### src/rtl/pixel_writer_pkg.sv
// Shared geometry defaults, state encoding and the downscale keep rule
// for the pixel writer.
package pixel_writer_pkg;

  localparam int FACTOR_DEF  = 2;
  localparam int HEIGHT_DEF  = 30;
  localparam int WIDTH_DEF   = 30;
  localparam int BPP_DEF     = 3;
  localparam int PIXELS_DEF  = HEIGHT_DEF * WIDTH_DEF;
  localparam int ADDR_SH_DEF = PIXELS_DEF / (FACTOR_DEF ** 2);
  localparam int ADDR_W      = 10;

  typedef enum logic [1:0] {
    ST_IDLE    = 2'd0,
    ST_COLLECT = 2'd1,
    ST_EMIT    = 2'd2,
    ST_DONE    = 2'd3
  } state_e;

  // In shrink mode only the top-left pixel of each FACTOR x FACTOR block survives.
  function automatic logic keep_pixel(input logic sh, input int row, input int col,
                                      input int factor);
    if (!sh) begin
      return 1'b1;
    end else begin
      return ((row % factor) == 0) && ((col % factor) == 0);
    end
  endfunction

endpackage

### src/rtl/pixel_writer_packer.sv
// Byte counter plus shift register: gathers BPP bytes, first byte ending up
// in the most significant position of the pixel word.
module pixel_packer
  import pixel_writer_pkg::*;
#(
  parameter int BPP = BPP_DEF
) (
  input  logic           wr_clk,
  input  logic           rst,
  input  logic           clear,
  input  logic           accept,
  input  logic [7:0]     in_data,
  output logic           last,
  output logic [8*BPP-1:0] pixel
);

  localparam int CNT_W = (BPP > 1) ? $clog2(BPP) : 1;
  localparam int PIX_W = 8 * BPP;

  logic [CNT_W-1:0] cnt_q, cnt_d, idx_s;
  logic [PIX_W-1:0] shreg_q, shreg_d, base_s;

  // Next byte index, assembled pixel and register updates.
  always_comb begin
    idx_s   = clear ? '0 : cnt_q;
    base_s  = clear ? '0 : shreg_q;
    last    = (idx_s == CNT_W'(BPP - 1));
    pixel   = (base_s << 8) | PIX_W'(in_data);
    cnt_d   = cnt_q;
    shreg_d = shreg_q;
    if (accept) begin
      cnt_d   = last ? '0 : idx_s + 1'b1;
      shreg_d = pixel;
    end else begin
      cnt_d   = cnt_q;
      shreg_d = shreg_q;
    end
  end

  // Byte counter and shift register state.
  always_ff @(posedge wr_clk) begin
    if (rst) begin
      cnt_q   <= '0;
      shreg_q <= '0;
    end else begin
      cnt_q   <= cnt_d;
      shreg_q <= shreg_d;
    end
  end

endmodule

### src/rtl/pixel_writer.sv
// Packs an incoming byte stream into pixels and writes them to a frame
// buffer, optionally downscaling by FACTOR in both dimensions.
module pixel_writer
  import pixel_writer_pkg::*;
#(
  parameter int FACTOR  = FACTOR_DEF,
  parameter int HEIGHT  = HEIGHT_DEF,
  parameter int WIDTH   = WIDTH_DEF,
  parameter int BPP     = BPP_DEF,
  parameter int PIXELS  = HEIGHT * WIDTH,
  parameter int ADDR_SH = PIXELS / (FACTOR ** 2)
) (
  input  logic              wr_clk,
  input  logic              rst,
  input  logic              sh_en,
  input  logic              in_valid,
  input  logic [7:0]        in_data,
  output logic              in_ready,
  output logic              wr_en,
  output logic [ADDR_W-1:0] wr_addr,
  output logic [8*BPP-1:0]  write_data,
  output logic              frame_done,
  output logic              busy
);

  localparam int ROW_W = (HEIGHT > 1) ? $clog2(HEIGHT) : 1;
  localparam int COL_W = (WIDTH > 1) ? $clog2(WIDTH) : 1;

  if (((HEIGHT % FACTOR) != 0) || ((WIDTH % FACTOR) != 0) ||
      (PIXELS > (1 << ADDR_W)) || ((ADDR_SH * FACTOR * FACTOR) != PIXELS)) begin : g_param_check
    $error("pixel_writer: frame geometry does not fit the buffer or the downscale factor");
  end

  state_e            state_q, state_d;
  logic              sh_q, sh_d;
  logic [ROW_W-1:0]  row_q, row_d;
  logic [COL_W-1:0]  col_q, col_d;
  logic [ADDR_W-1:0] out_cnt_q, out_cnt_d;
  logic              wr_en_q, wr_en_d;
  logic [ADDR_W-1:0] wr_addr_q, wr_addr_d;
  logic [8*BPP-1:0]  write_data_q, write_data_d;
  logic              frame_done_q, frame_done_d;
  logic              busy_q, busy_d;

  logic              accept_s, start_s, keep_s, pk_last_s;
  logic [8*BPP-1:0]  pk_pixel_s;

  assign in_ready = ~rst & ((state_q == ST_IDLE) | (state_q == ST_COLLECT));
  assign accept_s = in_valid & in_ready;
  assign start_s  = accept_s & (state_q == ST_IDLE);

  pixel_packer #(.BPP(BPP)) u_packer (
    .wr_clk  (wr_clk),
    .rst     (rst),
    .clear   (start_s),
    .accept  (accept_s),
    .in_data (in_data),
    .last    (pk_last_s),
    .pixel   (pk_pixel_s)
  );

  // Frame sequencing, position tracking and write decision.
  always_comb begin
    state_d      = state_q;
    sh_d         = sh_q;
    row_d        = row_q;
    col_d        = col_q;
    out_cnt_d    = out_cnt_q;
    wr_en_d      = 1'b0;
    wr_addr_d    = wr_addr_q;
    write_data_d = write_data_q;
    frame_done_d = 1'b0;
    busy_d       = busy_q;
    keep_s       = keep_pixel(sh_q, int'(row_q), int'(col_q), FACTOR);

    case (state_q)
      ST_IDLE: begin
        if (accept_s) begin
          sh_d      = sh_en;
          row_d     = '0;
          col_d     = '0;
          out_cnt_d = '0;
          busy_d    = 1'b1;
          if (pk_last_s) begin
            // Single-byte pixels: pixel (0,0) is kept in either mode.
            state_d      = ST_EMIT;
            wr_en_d      = 1'b1;
            wr_addr_d    = '0;
            write_data_d = pk_pixel_s;
          end else begin
            state_d = ST_COLLECT;
          end
        end else begin
          state_d = ST_IDLE;
        end
      end
      ST_COLLECT: begin
        if (accept_s && pk_last_s) begin
          state_d      = ST_EMIT;
          wr_en_d      = keep_s;
          write_data_d = pk_pixel_s;
          if (keep_s) begin
            wr_addr_d = out_cnt_q;
          end else begin
            wr_addr_d = wr_addr_q;
          end
        end else begin
          state_d = ST_COLLECT;
        end
      end
      ST_EMIT: begin
        if (keep_s) begin
          out_cnt_d = out_cnt_q + 1'b1;
        end else begin
          out_cnt_d = out_cnt_q;
        end
        if (col_q == COL_W'(WIDTH - 1)) begin
          col_d = '0;
          if (row_q == ROW_W'(HEIGHT - 1)) begin
            state_d      = ST_DONE;
            frame_done_d = 1'b1;
          end else begin
            row_d   = row_q + 1'b1;
            state_d = ST_COLLECT;
          end
        end else begin
          col_d   = col_q + 1'b1;
          state_d = ST_COLLECT;
        end
      end
      ST_DONE: begin
        busy_d  = 1'b0;
        state_d = ST_IDLE;
      end
      default: begin
        state_d = ST_IDLE;
        busy_d  = 1'b0;
      end
    endcase
  end

  // State, counters and registered outputs.
  always_ff @(posedge wr_clk) begin
    if (rst) begin
      state_q      <= ST_IDLE;
      sh_q         <= 1'b0;
      row_q        <= '0;
      col_q        <= '0;
      out_cnt_q    <= '0;
      wr_en_q      <= 1'b0;
      wr_addr_q    <= '0;
      write_data_q <= '0;
      frame_done_q <= 1'b0;
      busy_q       <= 1'b0;
    end else begin
      state_q      <= state_d;
      sh_q         <= sh_d;
      row_q        <= row_d;
      col_q        <= col_d;
      out_cnt_q    <= out_cnt_d;
      wr_en_q      <= wr_en_d;
      wr_addr_q    <= wr_addr_d;
      write_data_q <= write_data_d;
      frame_done_q <= frame_done_d;
      busy_q       <= busy_d;
    end
  end

  assign wr_en      = wr_en_q;
  assign wr_addr    = wr_addr_q;
  assign write_data = write_data_q;
  assign frame_done = frame_done_q;
  assign busy       = busy_q;

endmodule

### config.mk
export PLATFORM = asap7
export DESIGN_NAME = pixel_writer
export DESIGN_NICKNAME = d
export VERILOG_FILES = /design/src/rtl/pixel_writer_pkg.sv /design/src/rtl/pixel_writer_packer.sv /design/src/rtl/pixel_writer.sv
export SDC_FILE = /design/constraint.sdc
export NUM_CORES = 1
export LEC_CHECK = 0
export ABC_CLOCK_PERIOD_IN_PS = 500
export BUFFER_PORTS_ARGS = -buffer_cell BUFx2_ASAP7_75t_R
export CAP_MARGIN = 10
export CORE_UTILIZATION = 55
export CORNER = WC
export CTS_BUF_LIST = BUFx4_ASAP7_75t_R
export CTS_CLUSTER_DIAMETER = 10
export CTS_CLUSTER_SIZE = 8
export DETAILED_ROUTE_END_ITERATION = 6
export PLACE_DENSITY = 0.78
export SYNTH_ARGS = -nofsm -noshare
export SYNTH_HDL_FRONTEND = slang
export SYNTH_SLANG_ARGS = --single-unit
### constraint.sdc
# times in ps, capacitances in fF
create_clock -name wr_clk -period 500 [get_ports wr_clk]
set_clock_uncertainty 15 [all_clocks]
set_input_delay 25 -clock wr_clk [delete_from_list [all_inputs] [get_ports wr_clk]]
set_output_delay 25 -clock wr_clk [all_outputs]
set_load 0.5 [all_outputs]
# After elaboration in Yosys (flattened, before gate mapping)
# Index checks and enable logic that the tools add are counted.
# word_totals
wordCells	88
register_bits	78
inputBits	12
# op_classes
n_reduce_logical	16
n_eq_ne	13
bitwise_logic	8
mux	35
addsub	4
# ops
cell	count
$mux 24	3
$logic_not 32->1	2
$mux 10	6
$pmux 24 s2	1
$pmux 10 s2	2
$or 24x8->24	1
$mux 5	4
$pmux 5 s2	2
$mux 16	1
$mux 2	7
$ne 2x2->1 const B	6
$add 10x1->10 const B	1
$add 5x1->5 const B	2
$eq 5x5->1 const B	2
$pmux 2 s4	1
$reduce_and 4->1	2
$eq 2x2->1 const B	3
$mux 1	6
$reduce_and 2->1	3
$reduce_bool 2->1	3
$reduce_and 5->1	1
$pmux 1 s2	2
$and 1x1->1	3
$not 1->1	3
other kinds (8)	9

# Longest topological paths before layout
# Gate-level depths: netlist of run 1.
# logic_depth
word_depth	10
ltp_mapped	8

# Hierarchy
# Synthesis of run 1 repeated with hierarchy kept, for this count alone.
# hier_totals
cells_unflattened	450
hier_area_um2	56.439
# modules_own_cells
mod	n_inst	cells_per_inst	area_each_um2	seq_area_each_um2
pixel_writer	1	342	42.267	17.496
pixel_packer	1	108	14.172	5.249

# Least setup slack after synthesis of run 1
# OpenSTA, ideal clock, no wires.
# synth_timing
path_kind	reg2reg
from	register state_q[0]
to	register write_data_q[20] (netlist: write_data[20])
arrival_time_ps	425.2
t_required_ps	476.5
synth_period_minus_slack_ps	448.7
setup_slack_ps	51.3
path_stages_with_launch	9
setup_ps	8.5
path_cell_list	DFFHQNx1 INVx1 AND4x1 BUFx3 AND2x4 BUFx3 NAND2x1 OA211x2 BUFx2
# synth_via
elab_chain_len	10
word_cells_on_any_way	20
# synth_rtl
item	line_no	text
start: declaration	pixel_writer.sv:34	state_e state_q, state_d;
start signal: assignment	pixel_writer.sv:156	state_q <= state_d;
$eq 2x1->1 or $logic_not 2->1 (tied branches)	pixel_writer.sv:48, pixel_writer.sv:76, pixel_writer.sv:50	
$or 1x1->1	pixel_writer.sv:48	assign in_ready = ~rst & ((state_q == ST_IDLE) | (state_q == ST_COLLECT));
$and 1x1->1	pixel_writer.sv:48	
$and 1x1->1	pixel_writer.sv:49	assign accept_s = in_valid & in_ready;
$and 1x1->1	pixel_writer.sv:50	assign start_s = accept_s & (state_q == ST_IDLE);
$mux 2 or $mux 16 (tied branches)	pixel_writer_packer.sv:25, pixel_writer_packer.sv:26	
$eq 2x2->1 or $or 24x8->24 (tied branches)	pixel_writer_packer.sv:27, pixel_writer_packer.sv:28	
$logic_and 1x1->1 or $mux 24 (tied branches)	pixel_writer.sv:98, pixel_writer.sv:84	
$ne 2x1->1 (no source line) or $mux 24 (tied branches)	n/a	
$reduce_and 4->1 (no source line) or $pmux 24 s2 (tied branches)	n/a	
end signal: assignment	pixel_writer.sv:163	write_data_q <= write_data_d;
end: declaration	pixel_writer.sv:41	logic [8*BPP-1:0] write_data_q, write_data_d;
# Several ways; a longest one is shown, not always the timed one. The select of a mux whose other input is x is not followed.
# A chain may end at the register's enable or synchronous reset.

# Worst setup path in the final report of run 1
# layout_timing
from	register col_q[3]
to	register row_q[1]
# layout_via
elab_chain_len	3
# layout_rtl
item	line_no	text
start: declaration	pixel_writer.sv:37	logic [COL_W-1:0] col_q, col_d;
start signal: assignment	pixel_writer.sv:159	col_q <= col_d;
$eq 5x5->1	pixel_writer.sv:117	if (col_q == COL_W'(WIDTH - 1)) begin
$ne 2x2->1 (no source line)	n/a	
$reduce_and 4->1 (no source line)	n/a	
end signal: assignment	pixel_writer.sv:158	row_q <= row_d;
end: declaration	pixel_writer.sv:36	logic [ROW_W-1:0] row_q, row_d;
# No other way between the ends.

==> out/summary.txt, run 1 <==
Failing checks -> negative hold slack
RSZ-0062 raised after global routing -> no
Post-synthesis sequential area ratio -> 44.9%
Global route total overflow -> 0
Relative slew slack -> 43.1%
Sw power -> 0.0668 mW
Layout Nets -> 460
Top-area cell type share of the netlist area -> 44.9%
Num CTS Buffers -> 9
Final instance area -> 57.1 µm²
Vias per Instance -> 6.43
CTS tree -> done
Row Count -> 35
Final period utilization -> 92.5%
Clk sink count -> 78
M4 wire length -> 79 µm
Worst-Skew Late Latency -> 93 ps
DR iter-0 viols -> 88
Area growth, synth to finish -> 12.7%
Clock slew at reported path FFs -> 41 ps
Yosys Warn Count -> 1
Reg power frac -> 58.6%
Comb pwr share -> 6.5%
P per Cell Area -> 4450 nW/µm²
Vias in the first global route -> 3224
Drt wl/cell -> 1.59 µm
Max-slew violation count -> 0
Internal -> 0.187 mW
M3 wire len -> 377 µm
Count of port buffers added during placement -> 49
Worst EP arrival -> 520 ps
Cell taking the most area after synthesis -> DFFHQNx1
Hold Crit Class -> input port to register
Diodes inserted -> 0
Die Area -> 134 µm²
Hold_ws -> -0.316 ps
Final hold vios -> 1
WL M2 -> 346 µm
ANT nets after route -> 0
Synthesized area -> 50.6 µm²
Die H -> 11.6 µm
Post-DP Area -> 53.2 µm²
# fillers -> 483
Final Util -> 63.2%
Initial DRT Pass Iterations -> 4
Required time of the critical path -> 558 ps
Yosys reg bits -> 78
Clock Power Share -> 34.9%
Die Wd -> 11.6 µm
Synth top area cells -> DFFHQNx1 (45%), OA211x2 (6.4%), NAND2x1 (6.2%)
Syn Nets -> 411
RePlAce Congestion -> 0.518
# resized after CTS -> 0
Finish-stage setup viols -> 0
Starting Density -> 56.1%
Ys async rst share -> 0%
GRT Overall Usage -> 7.89%
Total wire length -> 830 µm
Top-count cell post-synth -> DFFHQNx1
Setup TNS -> 0 ps
Core area -> 90.3 µm²
Crit-path max FO -> 6
Worst setup SP type -> register
Max clock buf depth -> 2
Crit path time final -> 462 ps
Share of layout cells above drive strength 1 -> 35.3%
Top post-synthesis cells by count -> DFFHQNx1 (78), INVx1 (59), BUFx2 (43), NAND2x1 (36)
Peak Freq -> 2160 MHz
Crit path capture type -> register
Hpwl dp -> 576 µm
P_leak -> 739 nW
DR vias -> 3365
Max Cap Viol -> 0
Reg2Reg Depth -> 5
FF/Latch Area -> 22.7 µm²
Multi-input logic area -> 21.4 µm²
Largest net degree at the start of global routing -> 34
Post-synthesis instance total -> 399
Status -> finished with violations
Crit path kind -> register to register
Root Driver -> BUFx4
# IOs -> 50
VDD IR max -> 2.49 mV
Hold depth -> 4
Syn_area_per_cell -> 0.127 µm²
First-pass GRT wire length -> 1.42 mm
Top FF cell, synth -> DFFHQNx1
Switching Share -> 26.3%
Max H-tree Level -> 3
R2R setup slack -> 38 ps
DRC -> 0
Worst-Margin Slew -> 182 ps
Netlist cell types -> 29
## flip-flops by register name, indices dropped and copies added, names as in the netlist
name              cells
wr_addr              10
write_data           24
u_packer.shreg_q     16
busy                  1
state_q               2
wr_en                 1
col_q                 5
u_packer.cnt_q        2
row_q                 5
sh_q                  1
out_cnt_q            10
frame_done            1
## worst paths after layout
path,from,endpoint
worst max-delay path,col_q[3],row_q[1]
worst min register to register,u_packer.shreg_q[8],u_packer.shreg_q[8]
worst min-delay path,rst,state_q[0]
worst max register to register,col_q[3],row_q[1]
## critical path, cell delays in order, from the launching register on
cell and delay, ps:
DFFHQNx1 104, OR3x1 61, OR5x1 102, NAND2x1 54
AND5x1 72, OA21x2 33
## routing by layer
metal  GRT usage, %  part of all wire (%)  up-vias
M2             19.5                    42     1749
M7                0                     0        -
M3             14.5                    45      184
M1                -                     -     1399
M4             2.28                   9.5       33
M5             2.60                   3.1        0
M6                0                     0        0
## cell families after synthesis
family,count (synthesis),share of synthesized area (%)
AOI/OAI and AO/OA,94,20.6
DFF,78,44.9
xor gates and xnor gates,5,1.58
and+or+nand+nor,112,20.0
buffers and inverters,110,12.8
## cell usage in the layout, fill, tap and decap left out, types with 4 or more instances in the layout
master / synthesis / layout
BUFx4: 0 / 9
NOR2x1: 5 / 5
NAND2x1: 36 / 36
OR3x1: 27 / 27
OAI21x1: 5 / 5
AND2x2: 11 / 11
OR4x1: 9 / 9
AOI21x1: 14 / 14
OA211x2: 28 / 28
OR2x2: 4 / 4
AO21x1: 28 / 28
OAI22x1: 8 / 8
OA21x2: 6 / 6
DFFHQNx1: 78 / 78
BUFx2: 43 / 88
AND4x1: 4 / 4
INVx1: 59 / 59
XOR2x2: 4 / 4
AND3x1: 12 / 12
## per-stage QoR
stage	instances	total power [mW]	hold WS (ps)	worst slack, ps
after global placement	479	0.168	51.0	54.4
after detailed placement	479	0.169	50.8	42.6
after global routing	523	0.260	1.25	27.3
final	523	0.254	-0.316	37.6
after CTS	523	0.254	0.0383	39.9
after floorplan	399	0.166	22.7	51.3
## power by group through the flow
stage,registers [mW],clock network [mW],logic [mW]
after floorplan,0.155,0,0.0111
after global placement,0.155,0,0.0134
after detailed placement,0.155,0,0.0135
after CTS,0.149,0.0891,0.0166
after global routing,0.149,0.0939,0.0175
final,0.149,0.0887,0.0166
## layout make-up
class	instances	share of cell area [%]
well taps	70	3.58
repair buffers	88	11.2
clock inverters	7	1.61
clock buffers	9	1.61
inverters	60	4.62
multi-input cells	211	37.5
flip-flops and latches	78	39.9
## what timing repair did
action / CTS / global route
hold endpoints to repair: 21 / 0
hold buffers: 28 / 0
setup buffers: 0 / 0
(Power assumes the default switching activity.)
==> run 2: changes to the inputs <==
- ABC_AREA: not set -> 1
- ABC_CLOCK_PERIOD_IN_PS: 500 -> not set
- PLACE_DENSITY: 0.78 -> 0.77
==> run 2 against run 1 <==
Net effect: the run now ends clean; synthesized area rose by 7.5%; power down 1.4%; critical path depth increased by 1; flip-flop and latch count unchanged; sequential share of layout area shrank 2.8 points; wire length is 3.5% higher; combinational power rose by 15%; design area increased by 7.6%; synthesized cell count grew 11%; critical path type unchanged; largest power group unchanged.
==> out/summary.txt, run 2 <==
Hpwl dp -> 640 µm (+11%)
Hold depth -> 3 (-1)
Area growth, synth to finish -> 12.8% (about the same)
Cell taking the most area after synthesis -> DFFHQNx1
Reg power frac -> 59.3% (+0.7 points)
Diodes inserted -> 0 (unchanged)
Worst setup SP type -> register
CTS tree -> done
Worst EP arrival -> 534 ps (+14 ps)
Final worst slack -> 20.6 ps (-16.9 ps)
Root Driver -> BUFx4
Uppermost layer routed -> M5
FF/Latch Area -> 22.8 µm² (about the same)
Worst-Margin Slew -> 195 ps (+12.7 ps)
Num CTS Buffers -> 9 (unchanged)
DR iter-0 viols -> 90 (+2.3%)
Peak Freq -> 2090 MHz (-3.5%)
Layout Nets -> 515 (+12%)
Yosys reg bits -> 78 (unchanged)
M4 wire length -> 61 µm (-23%)
Total wire length -> 859 µm (+3.5%)
Setup TNS -> 0 ps (unchanged)
Finish-stage setup viols -> 0 (unchanged)
Row Count -> 36 (+2.9%)
Crit path kind -> register to register
P_leak -> 786 nW (+6.4%)
Required time of the critical path -> 555 ps (-3 ps)
Die H -> 11.9 µm (+3.1%)
Clock slew at reported path FFs -> 39 ps (-2 ps)
Vias per Instance -> 6.10 (-5.2%)
P per Cell Area -> 4080 nW/µm² (-8.4%)
Switching Share -> 25.2% (-1.1 points)
Multi-input logic area -> 25.7 µm² (+20%)
Internal -> 0.187 mW (about the same)
RSZ-0062 raised after global routing -> no
Worst-Skew Late Latency -> 93 ps (about the same)
Final hold vios -> 0 (-1)
M3 wire len -> 451 µm (+20%)
Syn Nets -> 456 (+11%)
Die Wd -> 11.9 µm (+3.1%)
Initial DRT Pass Iterations -> 2 (-2)
Max-slew violation count -> 0 (unchanged)
Starting Density -> 56.7% (+0.62 points)
Crit-path slowest cell -> DFFHQNx2
Core area -> 96.1 µm² (+6.3%)
Crit-path max FO -> 32 (+26)
First-pass GRT wire length -> 1.48 mm (+4.6%)
Max clock buf depth -> 2 (unchanged)
Synth top area cells -> DFFHQNx1 (42%), AOI21x1 (9.4%), NAND2x1 (8.0%)
# fillers -> 538 (+11%)
Final Util -> 63.9% (+0.75 points)
Post-Place Worst Slack -> -2.66 ps (-45.3 ps)
Share of layout cells above drive strength 1 -> 28.1% (-7.2 points)
VDD IR max -> 1.66 mV (-33%)
RR Startpoint -> state_q[1]
RePlAce Congestion -> 0.525 (+1.4%)
GRT Overall Usage -> 8.05% (+0.16 points)
Placed insts -> 545 (+14%)
Crit path capture type -> register
CP peak stage delay -> 125 ps (+21 ps)
Clock Power Share -> 33.1% (-1.8 points)
Final period utilization -> 95.9% (+3.4 points)
Hold path start -> in_valid
Comb pwr share -> 7.6% (+1.1 points)
Layout Cells excl Fill -> 580 (+11%)
Commonest non-fill, non-tap cell in the layout -> INVx1
Count of port buffers added during placement -> 49 (unchanged)
DR vias -> 3536 (+5.1%)
Global route total overflow -> 0 (unchanged)
Most frequent cells in the layout -> INVx1 (78), DFFHQNx1 (77), BUFx2 (72), NAND2x1 (50), AOI21x1 (44)
Clk sink count -> 78 (unchanged)
Worst Setup SP -> state_q[1]
Critical Path, Cell by Cell -> AND3x2, NAND2x1, NOR2x2, BUFx5, INVx6, AND3x1
Crit path time final -> 479 ps (+16.9 ps)
Top-area cell type share of the netlist area -> 41.8% (-3.1 points)
# IOs -> 50 (unchanged)
Vias in the first global route -> 3571 (+11%)
Yosys Warn Count -> 1 (unchanged)
Largest net degree at the start of global routing -> 39 (+15%)
WL M2 -> 310 µm (-10%)
Post-synthesis instance total -> 444 (+11%)
Status -> finished clean
Ys async rst share -> 0% (unchanged)
Post-synthesis sequential area ratio -> 41.8% (-3.1 points)
Drt wl/cell -> 1.48 µm (-6.7%)
Post-CTS Setup Bufs -> 0 (unchanged)
Largest register FFs -> 24 (unchanged)
Netlist cell types -> 29 (unchanged)
DRC -> 0 (unchanged)
Top FF cell, synth -> DFFHQNx1
ANT nets after route -> 0 (unchanged)
Synthesized area -> 54.4 µm² (+7.5%)
Relative slew slack -> 39.2% (-4.0 points)
Max H-tree Level -> 3 (unchanged)
Top post-synthesis cells by count -> DFFHQNx1 (78), INVx1 (78), NAND2x1 (50), AOI21x1 (44), NOR2x1 (32)
Syn_area_per_cell -> 0.123 µm² (-3.4%)
Die Area -> 143 µm² (+6.2%)
Sw power -> 0.0632 mW (-5.4%)
Max Cap Viol -> 0 (unchanged)
Hold Crit Class -> input port to register
Reg2Reg Depth -> 6 (+1)
[run 2: changes by cell type in the layout (fill, tap and decap cells not counted), sizes merged, moves of 13 or more]
cell,previous run,this run
NAND2,36,54
OR3,27,5
NOR2,5,38
AOI21,14,44
OA211,28,1
BUF,97,84
INV,66,90
[run 2: final timing paths]
| check | endpoint | slack, ps |
|---|---|---|
| max | u_packer.cnt_q[0] | 21 |
| min | u_packer.shreg_q[7] | 2 |
| max reg2reg | u_packer.cnt_q[0] | 21 |
| min reg2reg | write_data[14] | 62 |
[run 2: cells by family after synthesis]
logic type | after synthesis | synth area share, %
buffers and inverters | 110 | 10.9
AND/OR/NAND/NOR | 144 | 25.0
AO/OA/AOI/OAI | 110 | 21.7
flip-flops | 78 | 41.8
XOR/XNOR | 2 | 0.589
[run 2: timing repair]
| action | 4_1_cts | 5_1_grt |
|---|---|---|
| cloned | 0 | 0 |
| setup endpoints to repair | 3 | 3 |
| endpoints found under the hold margin | 17 | 1 |
| hold buffers | 18 | 1 |
| gates resized for setup | 2 | 2 |
[run 2: layer usage]
metal  global-route usage [%]  up-vias
M5                       2.56        0
M7                          0        -
M2                       16.2     1845
M3                       17.6      141
M4                       2.70       39
M1                          -     1511
M6                          0        0
[run 2: worst max-delay path: cells and delay by family (launching register included)]
kind                   cells  cell delay [ps]
buffers and inverters      2              115
DFF                        1              125
and+or+nand+nor            4              195
[run 2: layout make-up]
type | count | share of cell area (%)
multi-input combinational | 256 | 41.9
sequential | 78 | 37.1
timing repair buffer | 74 | 8.88
inverter | 84 | 6.32
tap | 72 | 3.42
clock buffer | 10 | 1.66
clock inverter | 6 | 0.736
[run 2: power groups by stage]
stage	Sequential [mW]	Clock (mW)	Combinational, mW
2_1_floorplan	0.154	0	0.0150
3_3_place_gp	0.155	0	0.0171
3_5_place_dp	0.155	0	0.0173
4_1_cts	0.149	0.0838	0.0191
5_1_grt	0.149	0.0886	0.0202
6_report	0.149	0.0829	0.0191
[run 2: through the flow]
| step | hold slack, ps | cell area, µm² | power [mW] |
|---|---|---|---|
| final | 2.01 | 61.4 | 0.251 |
| after global routing | 0.527 | 61.4 | 0.257 |
| after CTS | 2.70 | 61.3 | 0.252 |
| after detailed placement | 52.4 | 58.5 | 0.172 |
| after global placement | 52.2 | 58.5 | 0.172 |
| after floorplan | 22.7 | 54.4 | 0.169 |
